===== config.mk =====
export PLATFORM = asap7
export DESIGN_NAME = alu_bist_ctrl
export DESIGN_NICKNAME = d
export VERILOG_FILES = /design/src/rtl/alu_bist_ctrl.sv
export SDC_FILE = /design/constraint.sdc
export NUM_CORES = 1
export LEC_CHECK = 0
export BUFFER_PORTS_ARGS = -buffer_cell BUFx2_ASAP7_75t_R
export CORE_MARGIN = 0.75
export CORE_UTILIZATION = 35
export CORNER = BC
export CTS_CLUSTER_SIZE = 8
export DETAILED_ROUTE_END_ITERATION = 16
export PLACE_DENSITY = 0.5
export SLEW_MARGIN = 20
export SYNTH_ARGS = -nofsm -noshare
export SYNTH_HDL_FRONTEND = slang
export SYNTH_SLANG_ARGS = --single-unit
export TNS_END_PERCENT = 50

===== constraint.sdc =====
# times in ps, capacitances in fF
create_clock -name clk -period 1190 [get_ports clk]
set_input_delay 59.5 -clock clk [delete_from_list [all_inputs] [get_ports clk]]
set_output_delay 59.5 -clock clk [all_outputs]
set_load 1 [all_outputs]

===== src/rtl/alu_bist_ctrl.sv =====
// Built-in self-test initiator for the ALU: issues LFSR-driven operand/opcode vectors,
// compares the ALU response against a golden model and records the first failure.
module alu_bist_ctrl #(
    parameter int unsigned NUM_VECTORS = 256,
    parameter logic [31:0] SEED        = 32'hACE12345
) (
    input  logic        clk,
    input  logic        reset,
    input  logic        start,
    input  logic        abort,
    input  logic [31:0] alu_result,
    input  logic        alu_zero,
    output logic        test_mode,
    output logic [31:0] alu_a,
    output logic [31:0] alu_b,
    output logic [2:0]  alu_alucont,
    output logic        busy,
    output logic        done,
    output logic        pass,
    output logic [15:0] fail_count,
    output logic [15:0] first_fail_index,
    output logic [31:0] first_fail_result,
    output logic [31:0] first_fail_expected
);

    typedef enum logic [1:0] {IDLE, RUN, DONE} state_t;

    // An all-zero seed would lock the LFSR, so it is replaced by 1.
    localparam logic [31:0] SEED_EFF = (SEED == 32'h0) ? 32'h1 : SEED;
    localparam logic [15:0] LAST_IDX = 16'(NUM_VECTORS - 1);

    state_t      state_q, state_d;
    logic [31:0] lfsr_q, lfsr_d;
    logic [15:0] idx_q, idx_d;
    logic [2:0]  op_sel_q, op_sel_d;
    logic [31:0] alu_a_q, alu_a_d;
    logic [31:0] alu_b_q, alu_b_d;
    logic [2:0]  alucont_q, alucont_d;
    logic [15:0] fail_count_q, fail_count_d;
    logic [15:0] ff_index_q, ff_index_d;
    logic [31:0] ff_result_q, ff_result_d;
    logic [31:0] ff_expected_q, ff_expected_d;

    logic [31:0] exp_result;
    logic        mismatch;
    logic [15:0] nxt_idx;
    logic [31:0] nxt_lfsr;
    logic [2:0]  nxt_op;

    function automatic logic [31:0] lfsr_step(input logic [31:0] v);
        lfsr_step = v[0] ? ((v >> 1) ^ 32'h80200003) : (v >> 1);
    endfunction

    function automatic logic [2:0] op_code(input logic [2:0] sel);
        case (sel)
            3'd0:    op_code = 3'b010;
            3'd1:    op_code = 3'b110;
            3'd2:    op_code = 3'b000;
            3'd3:    op_code = 3'b001;
            default: op_code = 3'b111;
        endcase
    endfunction

    function automatic logic [31:0] golden(input logic [31:0] a, input logic [31:0] b,
                                           input logic [2:0] op);
        logic [31:0] diff;
        diff = a + ~b + 32'd1;
        case (op)
            3'b010:  golden = a + b;
            3'b110:  golden = diff;
            3'b000:  golden = a & b;
            3'b001:  golden = a | b;
            3'b111:  golden = {31'b0, diff[31]};
            default: golden = 32'h0;
        endcase
    endfunction

    always_comb begin
        exp_result = golden(alu_a_q, alu_b_q, alucont_q);
        mismatch   = (alu_result != exp_result) || (alu_zero != (exp_result == 32'h0));
        nxt_idx    = idx_q + 16'd1;
        nxt_lfsr   = lfsr_step(lfsr_q);
        nxt_op     = (op_sel_q == 3'd4) ? 3'd0 : op_sel_q + 3'd1;

        state_d       = state_q;
        lfsr_d        = lfsr_q;
        idx_d         = idx_q;
        op_sel_d      = op_sel_q;
        alu_a_d       = alu_a_q;
        alu_b_d       = alu_b_q;
        alucont_d     = alucont_q;
        fail_count_d  = fail_count_q;
        ff_index_d    = ff_index_q;
        ff_result_d   = ff_result_q;
        ff_expected_d = ff_expected_q;

        if (abort) begin
            state_d = IDLE;
        end else begin
            case (state_q)
                IDLE, DONE: begin
                    if (start) begin
                        state_d       = RUN;
                        fail_count_d  = 16'h0;
                        ff_index_d    = 16'h0;
                        ff_result_d   = 32'h0;
                        ff_expected_d = 32'h0;
                        idx_d         = 16'h0;
                        op_sel_d      = 3'd0;
                        lfsr_d        = SEED_EFF;
                        alu_a_d       = SEED_EFF;
                        alu_b_d       = {SEED_EFF[15:0], SEED_EFF[31:16]};
                        alucont_d     = op_code(3'd0);
                    end
                end
                RUN: begin
                    if (mismatch) begin
                        if (fail_count_q != 16'hFFFF) fail_count_d = fail_count_q + 16'd1;
                        if (fail_count_q == 16'h0) begin
                            ff_index_d    = idx_q;
                            ff_result_d   = alu_result;
                            ff_expected_d = exp_result;
                        end
                    end
                    if (idx_q == LAST_IDX) begin
                        state_d = DONE;
                    end else begin
                        idx_d     = nxt_idx;
                        lfsr_d    = nxt_lfsr;
                        op_sel_d  = nxt_op;
                        alu_a_d   = nxt_lfsr;
                        alu_b_d   = (nxt_idx[2:0] == 3'b110) ? nxt_lfsr
                                                             : {nxt_lfsr[15:0], nxt_lfsr[31:16]};
                        alucont_d = op_code(nxt_op);
                    end
                end
                default: state_d = IDLE;
            endcase
        end
    end

    always_ff @(posedge clk) begin
        if (reset) begin
            state_q       <= IDLE;
            lfsr_q        <= SEED_EFF;
            idx_q         <= 16'h0;
            op_sel_q      <= 3'd0;
            alu_a_q       <= 32'h0;
            alu_b_q       <= 32'h0;
            alucont_q     <= 3'b010;
            fail_count_q  <= 16'h0;
            ff_index_q    <= 16'h0;
            ff_result_q   <= 32'h0;
            ff_expected_q <= 32'h0;
        end else begin
            state_q       <= state_d;
            lfsr_q        <= lfsr_d;
            idx_q         <= idx_d;
            op_sel_q      <= op_sel_d;
            alu_a_q       <= alu_a_d;
            alu_b_q       <= alu_b_d;
            alucont_q     <= alucont_d;
            fail_count_q  <= fail_count_d;
            ff_index_q    <= ff_index_d;
            ff_result_q   <= ff_result_d;
            ff_expected_q <= ff_expected_d;
        end
    end

    assign busy                = (state_q == RUN);
    assign test_mode           = busy;
    assign done                = (state_q == DONE);
    assign pass                = done && (fail_count_q == 16'h0);
    assign alu_a               = alu_a_q;
    assign alu_b               = alu_b_q;
    assign alu_alucont         = alucont_q;
    assign fail_count          = fail_count_q;
    assign first_fail_index    = ff_index_q;
    assign first_fail_result   = ff_result_q;
    assign first_fail_expected = ff_expected_q;

endmodule


# Word level (Yosys, flattened, before mapping)
# Index checks and enable logic that the tools add are counted.
[totals] out_inout_bits=167 word_cells=93 inputBits=37 ff_bits=216
[classes] n_reduce_logical=14 bitwise=5 n_addsub=6 n_eq_ne=21 mux=36
[ops] op="$mux W32" n=11
[ops] op="$pmux W32 S2" n=4
[ops] op="$pmux W32 S5" n=1
[ops] op="$mux W16" n=6
[ops] op="$pmux W16 S2" n=3
[ops] op="$add A32 B32 Y32" n=2
[ops] op="$add A16 B1 Y16 const B" n=2
[ops] op="$add A32 B1 Y32 const B" n=1
[ops] op="$and A32 B32 Y32" n=1
[ops] op="$logic_not A32 Y1" n=1
[ops] op="$ne A32 B32 Y1" n=1
[ops] op="$not A32 Y32" n=1
[ops] op="$or A32 B32 Y32" n=1
[ops] op="$eq A16 B8 Y1 const B" n=1
[ops] op="$logic_not A16 Y1" n=1
[ops] op="$ne A16 B16 Y1 const B" n=1
[ops] op="$mux W3" n=5
[ops] op="$eq A3 B3 Y1 const B" n=4
[ops] op="$pmux W3 S2" n=2
[ops] op="$pmux W3 S4" n=1
[ops] op="$reduce_and A5 Y1" n=2
[ops] op="$eq A3 B2 Y1 const B" n=3
[ops] op="$ne A2 B1 Y1 const B" n=4
[ops] op="$eq A3 B1 Y1 const B" n=2
[ops] op="17 further kinds" n=21

# Logic depth before layout (Yosys ltp)
# Gate-level depths: netlist (run 1).
[depth] word_depth=9 mapped_depth=20 depth_no_buf=16

# Worst setup path before layout (run 1)
# No wires, ideal clock.
[synth_timing] path_type="reg-to-reg" start="reg, netlist name lfsr_q[1]" end="reg ff_expected_q[10], in the netlist first_fail_expected[10]" setup_slack_ps=699.9 n_path_buf=3 period_less_slack_ps=490.1 path_stages_with_launch=20 required_ps=1175.0 setup_time_ps=15.0 arrival_ps=475.0 cell_sequence="DFFHQNx1 BUFx2 INVx1 FAx1 MAJx2 MAJx2 OR3x1 OA21x2 XOR2x2 AO222x2 XOR2x2 OR4x1 OR5x1 OR5x1 OR5x1 AOI211x1 OR3x1 BUFx4f BUFx6f AO21x2"
[synth_lines] element="end signal, assigned" line="166" source="ff_expected_q <= ff_expected_d;"
[synth_lines] element="end, declared" line="42" source="logic [31:0] ff_expected_q, ff_expected_d;"

# Final worst setup path (run 1)
[layout_timing] start="reg alucont_q[0], in the netlist alu_alucont[0]" end="reg ff_index_q[7], in the netlist first_fail_index[7]"
[layout_between] elab_chain_cells=7 elab_cells_between_ends=12 classes_between="7 x eq/ne; 1 x mux; 4 x reduce/logical"
[layout_lines] element="start, declared" line="38" source="logic [2:0] alucont_q, alucont_d;"
[layout_lines] element="start signal, assigned" line="162" source="alucont_q <= alucont_d;"
[layout_lines] element="$eq A3 B3 Y1 (tied with other cells)" line="68" source="case (op)"
[layout_lines] element="$pmux W32 S5 (*)" line="68"
[layout_lines] element="$logic_not A32 Y1" line="80" source="mismatch = (alu_result != exp_result) || (alu_zero != (exp_result == 32'h0));"
[layout_lines] element="$ne A1 B1 Y1" line="80"
[layout_lines] element="$logic_or A1 B1 Y1 (*)" line="80"
[layout_lines] element="$ne A2 B1 Y1 (no source line) (*)"
[layout_lines] element="$reduce_and A5 Y1 (no source line) (*)"
[layout_lines] element="end signal, assigned" line="164" source="ff_index_q <= ff_index_d;"
[layout_lines] element="end, declared" line="40" source="logic [15:0] ff_index_q, ff_index_d;"
# Every way passes the cells marked *; elsewhere a longest branch is shown, timed or not.
# A chain may end at the register's enable or synchronous reset.

==> out/results.ini, run 1 <==
[status]
run_status = finished, final reports clean

[worst_setup_path]
cpPeakStageDelay_ps = 117
cp.arrival_ps = 758
crit_path_top_delay_cell = DFFHQNx1
cp_cell_sequence = INVx1 -> OR3x1 -> OR2x2 -> OA211x2 -> OAI22x1 -> XOR2x2 -> OR4x1 -> OR4x1 -> OR5x1 -> OR5x1 -> OR5x1 -> AO211x2 -> AND3x1 -> BUFx3 -> OAI21x1
path_class = flip-flop to flip-flop
start_kind = flip-flop
crit_required_ps = 1242
critPathMaxFanout = 59
crit_family = simple AND/OR/NAND/NOR gates
cp-end-kind = flip-flop
worst-path-buf-inv = 2
crit_path_frequent_cell = OR5x1

[timing]
setup_viol = 0
finalHoldViolCount = 0
finalMaxSlewViolations = 0
finalSetupTns_ps = 0
fmax_ghz = 1.42
period_minus_slack_ps = 707
setup_slack_ps = 483
tightest_slew_ps = 214
skew_ps = 18.4
relSlewSlack_pct = 33.0
rsz0062_at_grt = false
post-route-period-util_pct = 59.4

[global_route]
overflow = 0
grt_pass1_wl_um = 10800
grt_max_degree = 78
grt_pass1_vias = 17176
grt_usage_pct = 11.6

[floorplan]
die_x_um = 27.7
rows = 96
dieArea_um2 = 770
core_area_um2 = 679
die_h_um = 27.7
initial_core_util_pct = 35.5
io_pins = 204

[detailed_routing]
routedWlPerCell_um = 3.22
routed_wl_um = 7660
drt_iter0_drc = 457
drtAntennaViolNets = 0
route.detailed.drc = 0
first_pass_iters = 4
num_vias = 20090
viasPerCell = 8.45

[place]
port_buffers = 203
dp_hpwl_um = 5880
gp_congestion = 0.623
pre_cts_ws_ps = 488

[synthesis]
ys_warn_count = 1
ys_seq_area_share_pct = 23.9
synth_seq_cells = 198
synth_cell_types = 45
synth_fp_nets = 2114
synth_cells = 2075
synth_ff_type = DFFHQNx1
syn_area_um2 = 241
synth_area_per_cell_um2 = 0.116
async_reset_ff_share_pct = 0

[clock_tree]
cts_buffer_depth = 2
cts_repair_resize_count = 0
cts_setup_buffers = 0
clk_latency_ps = 76
clock-root-buffer = BUFx8
cts_num_sinks = 198
htree_num_levels = 4
cts_tree = built
cts.clk_slew.worst_paths_ps = 12
holdBufCountCts = 0
cts-buffers-inserted = 17

[layout]
nFillCells = 3502
final_nets = 2163
multi_input_area_um2 = 160
n_antenna_cell = 0
synthToLayoutAreaGrowth_pct = 7.48
final-seq-area_um2 = 57.7
drive_gt1_share_pct = 36.7

[job]
cap_violations = 0

[min_path]
hp-class = input pin to flip-flop

[pwr]
p_per_area_nw_per_um2 = 2980
power_leakage_nw = 176
vdd_drop_max_uv = 1630

-- cell families after synthesis --
kind of cell / synth area share [%]
xor+xnor: 7.87
compound gates: 25.3
fa+ha+maj: 2.51
flops: 23.9
buf+inv: 9.86
simple gates: 30.5
-- sequential cells by signal, indices dropped and copies added, names as in the netlist --
| register | count |
|---|---|
| first_fail_result | 32 |
| state_q | 2 |
| idx_q | 16 |
| op_sel_q | 3 |
| fail_count | 16 |
| alu_a | 14 |
| lfsr_q | 32 |
| alu_alucont | 3 |
| first_fail_index | 16 |
| alu_b | 32 |
| first_fail_expected | 32 |
-- area by class of cell --
class | instances | area share [%]
Tap cell | 241 | 2.71
Clock inverter | 12 | 1.10
Sequential cell | 198 | 22.3
Clock buffer | 20 | 2.33
Timing Repair Buffer | 221 | 6.46
Multi-Input combinational cell | 1478 | 61.6
Inverter | 208 | 3.53
-- final timing paths --
check / startpoint / to / slack (ps) / cells after the start
worst min register to register: idx_q[1] / idx_q[1] / 42 / 1
worst max register to register: alu_alucont[0] / first_fail_index[7] / 483 / 15
worst min-delay path: abort / state_q[1] / 16 / 2
worst max-delay path: alu_alucont[0] / first_fail_index[7] / 483 / 15
-- metrics by stage --
stage / cells / hold WS, ps / utilization (%) / total power, W / cell area (um2)
floorplan: 2075 / 38.6 / - / 0.000463 / 241
global route: 2378 / 11.8 / 38.2 / 0.000791 / 259
detailed placement: 2344 / 42.5 / 36.8 / 0.000496 / 250
CTS: 2376 / 12.8 / 38.1 / 0.000772 / 259
finish: 2378 / 15.6 / 38.2 / 0.000772 / 259
global placement: 2344 / 42.0 / 36.8 / 0.000496 / 250
-- Yosys cell counts (all sizes together), types with 4 or more instances --
cell type / instances / area, um2
INV: 208 / 9.13
DFFHQN: 198 / 57.7
BUF: 191 / 14.7
AO21: 155 / 14.0
AND2: 147 / 12.9
NAND2: 129 / 11.3
NOR2: 104 / 9.10
AND3: 91 / 7.96
OR3: 84 / 7.35
OR2: 78 / 6.82
XNOR2: 65 / 10.5
AND4: 62 / 6.33
OAI21: 58 / 6.77
AO32: 53 / 6.18
XOR2: 53 / 8.50
OR4: 51 / 5.21
OA21: 50 / 5.10
MAJ: 43 / 5.64
AOI21: 35 / 4.08
OA211: 35 / 4.08
AO221: 34 / 4.96
AO22: 24 / 3.15
AND5: 21 / 2.45
OR5: 19 / 2.22
OAI22: 17 / 2.48
AOI211: 15 / 2.62
OA22: 10 / 1.46
AOI221: 9 / 1.84
NAND3: 7 / 1.12
AO211: 5 / 1.17
NOR3: 5 / 0.802
AO222: 4 / 0.700
OA31: 4 / 0.875
-- power breakdown --
group          switching, W  leakage (nW)  total (W)  internal, W
Combinational      0.000114           137   0.000215     0.000101
Clock              0.000123          7.31   0.000282     0.000159
Sequential        0.0000162          32.0   0.000275     0.000259
-- cells in the final DEF, fill, tap and decap left out, types with 19 or more instances in the layout --
cell | netlist | layout
AO21x1 | 124 | 123
NAND2x1 | 129 | 129
OR3x1 | 84 | 84
AND4x1 | 62 | 62
OR5x1 | 19 | 19
INVx1 | 206 | 205
AO221x1 | 34 | 34
AO22x1 | 24 | 24
XNOR2x2 | 61 | 61
XOR2x2 | 53 | 53
DFFHQNx1 | 198 | 198
AO32x1 | 53 | 53
BUFx2 | 175 | 203
AOI21x1 | 35 | 35
OR2x2 | 78 | 78
AND2x2 | 147 | 147
OA211x2 | 35 | 35
OR4x1 | 51 | 51
AND5x1 | 21 | 21
OA21x2 | 50 | 50
MAJx2 | 43 | 43
AO21x2 | 31 | 32
OAI21x1 | 58 | 58
AND3x1 | 91 | 91
NOR2x1 | 104 | 104
-- layer usage --
metal,wire (um),part of all wire [%],global-route usage (%)
M2,3290,43,29.8
M3,3500,46,22.0
M4,733,9.6,2.89
M5,149,1.9,2.11
M6,0,0,0
M7,0,0,0
(Power assumes the default switching activity.)
==> run 2: changes to the inputs <==
clock period = 680 ps   (was 1190 ps; I/O delays follow)
==> run 2 against run 1 <==
  * Register-to-register slack got worse by 370 ps
  * Fmax increased by 25%
  * Worst setup slack got worse by 370 ps
  * Via count decreased by 0.61%
  * Power increased by 76%
  * Largest cell class unchanged
  * Largest power group unchanged
==> out/results.ini, run 2 (synthesized netlist as in run 1, its figures left out) <==
[status]
run_status = finished, final reports clean

[floorplan]
die_x_um = 27.7
io_pins = 204
rows = 96
initial_core_util_pct = 35.5
core_area_um2 = 679
die_h_um = 27.7
dieArea_um2 = 770

[detailed_routing]
viasPerCell = 8.34
routedWlPerCell_um = 3.15
drt_iter0_drc = 515
num_vias = 19967
routed_wl_um = 7540
drtAntennaViolNets = 0
first_pass_iters = 4
route.detailed.drc = 0

[layout]
final_common_cell = BUFx2
finish.instance_area_um2 = 261
synthToLayoutAreaGrowth_pct = 8.03
drive_gt1_share_pct = 37.2
final_nets = 2180
mostFrequentLayoutCells = BUFx2 (216), INVx1 (205), DFFHQNx1 (198)
n_antenna_cell = 0
fin_util_pct = 38.4
final_cells = 2395

[worst_setup_path]
worstReg2RegEnd = first_fail_index[12]
crit_required_ps = 734
critPathMaxFanout = 27
cp-end-kind = flip-flop
start_kind = flip-flop
ff2ff_path_depth = 17
reg2reg_slack_ps = 115
endpoint = first_fail_index[12]
r2r-start = lfsr_q[1]
worstSetupStartpoint = lfsr_q[1]
path_class = flip-flop to flip-flop
cp.arrival_ps = 619

[global_route]
grt_pass1_vias = 17061
grt_usage_pct = 11.4
grt_pass1_wl_um = 10700
overflow = 0
grt_max_degree = 99

[clock_tree]
cts_num_sinks = 198
cts_buffer_depth = 2
htree_num_levels = 4
cts.clk_slew.worst_paths_ps = 14
clk_latency_ps = 72
cts_repair_resize_count = 0
cts_tree = built
cts-buffers-inserted = 17
clock-root-buffer = BUFx8

[place]
dp_hpwl_um = 5800
gp_congestion = 0.601
dp.cells = 2349
port_buffers = 203
placed_cell_area_um2 = 250

[min_path]
hp-class = input pin to flip-flop

[timing]
tightest_slew_ps = 262
finalHoldViolCount = 0
hold-worst-slack_ps = 4.29
period_minus_slack_ps = 565
fmax_ghz = 1.77
finalMaxSlewViolations = 0
finalSetupTns_ps = 0
rsz0062_at_grt = false
skew_ps = 14.5
relSlewSlack_pct = 18.2
post-route-period-util_pct = 83.1
setup_viol = 0

[pwr]
p_switching_w = 0.000448
clkPwrFrac_pct = 36.8
swShare_pct = 33.0
power_leakage_nw = 177
seq_power_share_pct = 35.3
pwr-share-comb_pct = 27.9
p_int_w = 0.000910
vdd_drop_max_uv = 2440
p_per_area_nw_per_um2 = 5210

[job]
cap_violations = 0

## run 2: cell types whose count changed in the layout (fill, tap and decap cells not counted), sizes merged
| cell | delta |
|---|---|
| BUF | +16 |
| INV | +1 |
## run 2: per-layer routing
metal / vias up / routed length, um / global-route usage (%)
M1: 7385 / - / -
M2: 11176 / 3240 / 29.3
M3: 1298 / 3440 / 21.8
M4: 108 / 742 / 2.94
M5: 0 / 112 / 1.76
M6: 0 / 0 / 0
M7: - / 0 / 0
## run 2: what timing repair did
item,in CTS,in global routing
hold buffers,3,11
setup buffers,0,0
endpoints found under the hold margin,1,11
## run 2: power groups by stage
stage,clock network (W),logic (W),registers [W]
2_1_floorplan,0,0.000334,0.000476
3_3_place_gp,0,0.000372,0.000494
3_5_place_dp,0,0.000373,0.000494
4_1_cts,0.000506,0.000374,0.000480
5_1_grt,0.000519,0.000391,0.000480
6_report,0.000500,0.000378,0.000480
## run 2: how the worst min path moves through the flow
stage                   start               endpoint  slack, ps  depth (start not counted)
6_report       alu_result[22]  first_fail_result[22]          4                          4
5_1_grt        alu_result[22]  first_fail_result[22]       0.07                          4
4_1_cts        alu_result[29]  first_fail_result[29]          1                          4
3_5_place_dp         idx_q[1]               idx_q[1]         43                          1
3_3_place_gp         idx_q[1]               idx_q[1]         42                          1
2_1_floorplan  fail_count[15]         fail_count[15]         39                          1
## run 2: layout make-up
cell class | count | area, um2
clock inverters | 13 | 3.13
multi-input cells | 1478 | 160
clock buffers | 19 | 5.98
fillers | 3475 | 418
flip-flops and latches | 198 | 57.7
well taps | 241 | 7.03
repair buffers | 238 | 17.8
inverters | 208 | 9.14
## run 2: critical path: stages (launching register included)
cell and delay (ps):
DFFHQNx1 62, INVx1 30, FAx1 26, MAJx2 27, MAJx2 27, OR2x2 19, OA211x2 26, OAI22x1 16
XOR2x2 24, OR4x1 26, OR4x1 26, OR5x1 33, OR5x1 31, OR5x1 36, AO211x2 41, AND3x1 21
BUFx3 28, OAI21x1 23
## run 2: per-stage QoR
step	setup slack, ps	total power (W)
global placement	126	0.000866
global route	99.5	0.00139
detailed placement	127	0.000867
finish	115	0.00136
floorplan	190	0.000809
CTS	110	0.00136
==> run 3: changes to the inputs <==
ABC_AREA = 1   (was unset)
clock period = 560 ps   (was 680 ps; I/O delays follow)
==> run 3 against run 2 <==
  * The run now ends with negative hold slack unresolved
  * Largest cell class unchanged
  * Cell count rose by 30%
  * Worst setup slack worse by 56 ps
  * Global-route usage shrank 0.86 points
  * Sequential cell count unchanged
  * Critical path depth is 4 higher
  * Sequential share of layout area down 4.0 points
  * Largest power group is now combinational logic
  * Non-clock buffer count rose by 71
  * Clock-buffer cell count rose by 3
==> out/results.ini, run 3 <==
[timing]
tightest_slew_ps = 210
rsz0062_at_grt = false
fmax_ghz = 2.00
skew_ps = 26.1
finalMaxSlewViolations = 0
finalHoldViolCount = 6
hold-worst-slack_ps = -1.13
setup_viol = 0
setup_slack_ps = 59.2
finalSetupTns_ps = 0
period_minus_slack_ps = 501
relSlewSlack_pct = 34.5
post-route-period-util_pct = 89.4

[clock_tree]
cts-buffers-inserted = 17
cts_tree = built
cts_buffer_depth = 2
cts_num_sinks = 198
clk_latency_ps = 83
htree_num_levels = 4
cts.clk_slew.worst_paths_ps = 13
clock-root-buffer = BUFx8
cts_setup_buffers = 0

[synthesis]
synth_area_per_cell_um2 = 0.110
synth_top_cell_area_share_pct = 19.7
yosysTopAreaCell = DFFHQNx1
yosys-top-cells-area = DFFHQNx1 (20%), OAI21x1 (12%), NOR2x1 (10%)
syn_area_um2 = 293
synth_common_cells = INVx1 (409), NOR2x1 (338), OAI21x1 (297)
ys_seq_area_share_pct = 19.7
synth_cell_types = 44
async_reset_ff_share_pct = 0
synth_seq_cells = 198
ys_warn_count = 1
synth_cells = 2662
synth_ff_type = DFFHQNx1
synth_fp_nets = 2701
yosysMostFrequentCell = INVx1

[floorplan]
dieArea_um2 = 925
die_h_um = 30.4
io_pins = 204
rows = 106
initial_core_util_pct = 35.4
core_area_um2 = 827
die_x_um = 30.4

[global_route]
overflow = 0
grt_max_degree = 64
grt_pass1_wl_um = 11900
grt_pass1_vias = 19724
grt_usage_pct = 10.6

[detailed_routing]
route.detailed.drc = 0
drtAntennaViolNets = 0
first_pass_iters = 4
routedWlPerCell_um = 2.63
drt_iter0_drc = 334
viasPerCell = 7.17
num_vias = 22320
routed_wl_um = 8170

[status]
run_status = finished with violations
violations = negative hold slack

[layout]
final_nets = 2871
mostFrequentLayoutCells = INVx1 (407), NOR2x1 (337), OAI21x1 (297)
drive_gt1_share_pct = 31.4
final_common_cell = INVx1
synthToLayoutAreaGrowth_pct = 8.43
n_antenna_cell = 0
fin_util_pct = 38.4
final_cells = 3111

[job]
cap_violations = 0

[worst_setup_path]
cp-end-kind = flip-flop
critPathMaxFanout = 20
cp.arrival_ps = 559
ff2ff_path_depth = 21
crit_required_ps = 618
start_kind = flip-flop
path_class = flip-flop to flip-flop

[min_path]
min_path_cells = 6
hp-class = input pin to flip-flop

[place]
dp.cells = 3001
gp_congestion = 0.611
dp_hpwl_um = 6830
pre_cts_ws_ps = 71.2
port_buffers = 203

[pwr]
p_per_area_nw_per_um2 = 6220
vdd_drop_max_uv = 3820
power_leakage_nw = 206

-- run 3: changes by cell type after synthesis, moves of 42 or more --
cell	before	now
AND2x2	147	201
OR3x1	84	4
BUFx2	175	105
NOR2x2	0	123
OR2x2	78	15
NAND2x1	129	238
OR4x1	51	2
AOI21x1	35	205
OAI21x1	58	297
NOR2x1	104	338
MAJx2	43	1
INVx1	206	409
AND3x1	91	40
AND4x1	62	3
-- run 3: area by class of cell --
cell class	instances	area, um2
Fill cell	4359	509
Multi-Input combinational cell	1870	201
Sequential cell	198	57.7
Timing Repair Buffer	309	23.3
Inverter	436	19.6
Tap cell	266	7.76
Clock buffer	22	6.20
Clock inverter	10	1.62
-- run 3: worst paths after layout --
check,startpoint,endpoint,slack [ps]
max,alu_b[1],first_fail_index[4],59
min,alu_result[6],first_fail_result[6],-1
max reg2reg,alu_b[1],first_fail_index[4],59
min reg2reg,idx_q[11],idx_q[11],45
-- run 3: power by group --
part,switching (W),internal (W),leakage [nW],total (W)
registers,0.0000315,0.000576,31.8,0.000608
clock network,0.000248,0.000344,6.97,0.000592
logic,0.000494,0.000280,167,0.000774
-- run 3: cell families (layout without fill, tap and decap cells) --
group,after synthesis,count (layout),share of synthesized area (%)
flops,198,198,19.7
simple gates,1043,1043,35.5
fa+ha+maj,3,3,0.184
buf+inv,594,777,11.6
compound gates,746,746,28.8
xor+xnor,78,78,4.27
-- run 3: repair_timing --
| item | 4_1_cts | 5_1_grt |
|---|---|---|
| endpoints found under the hold margin | 34 | 32 |
| resized for setup | 0 | 0 |
| hold buffers | 36 | 42 |
-- run 3: metal layers --
| metal | vias to the layer above | global-route usage [%] | wire, um |
|---|---|---|---|
| M1 | 8718 | - | - |
| M2 | 12513 | 27.0 | 3660 |
| M3 | 969 | 20.7 | 3870 |
| M4 | 118 | 1.87 | 496 |
| M5 | 2 | 1.70 | 144 |
| M6 | 0 | 0 | 3 |
| M7 | - | 0 | 0 |
-- run 3: worst max-delay path: stages, from the launching register on --
cell	delay [ps]
DFFHQNx1	53
INVx1	36
FAx1	37
INVx1	26
NOR2x1	18
OAI21x1	23
NOR2x1	18
OAI21x1	17
AOI21x1	13
AND2x2	19
OAI21x1	19
NOR2x2	21
NAND2x2	16
INVx2	8
NAND2x2	10
NOR2x2	14
NAND3x2	13
NAND2x2	11
OAI21x1	19
BUFx3	34
OAI21x1	20
NOR2x2	10
-- run 3: metrics by stage --
stage               area [um2]  hold WS [ps]  power, W
floorplan                  293          41.9   0.00127
finish                     317         -1.13   0.00197
detailed placement         304          43.9   0.00139
global route               317         0.169   0.00203
global placement           304          43.4   0.00138
CTS                        314         0.243   0.00196
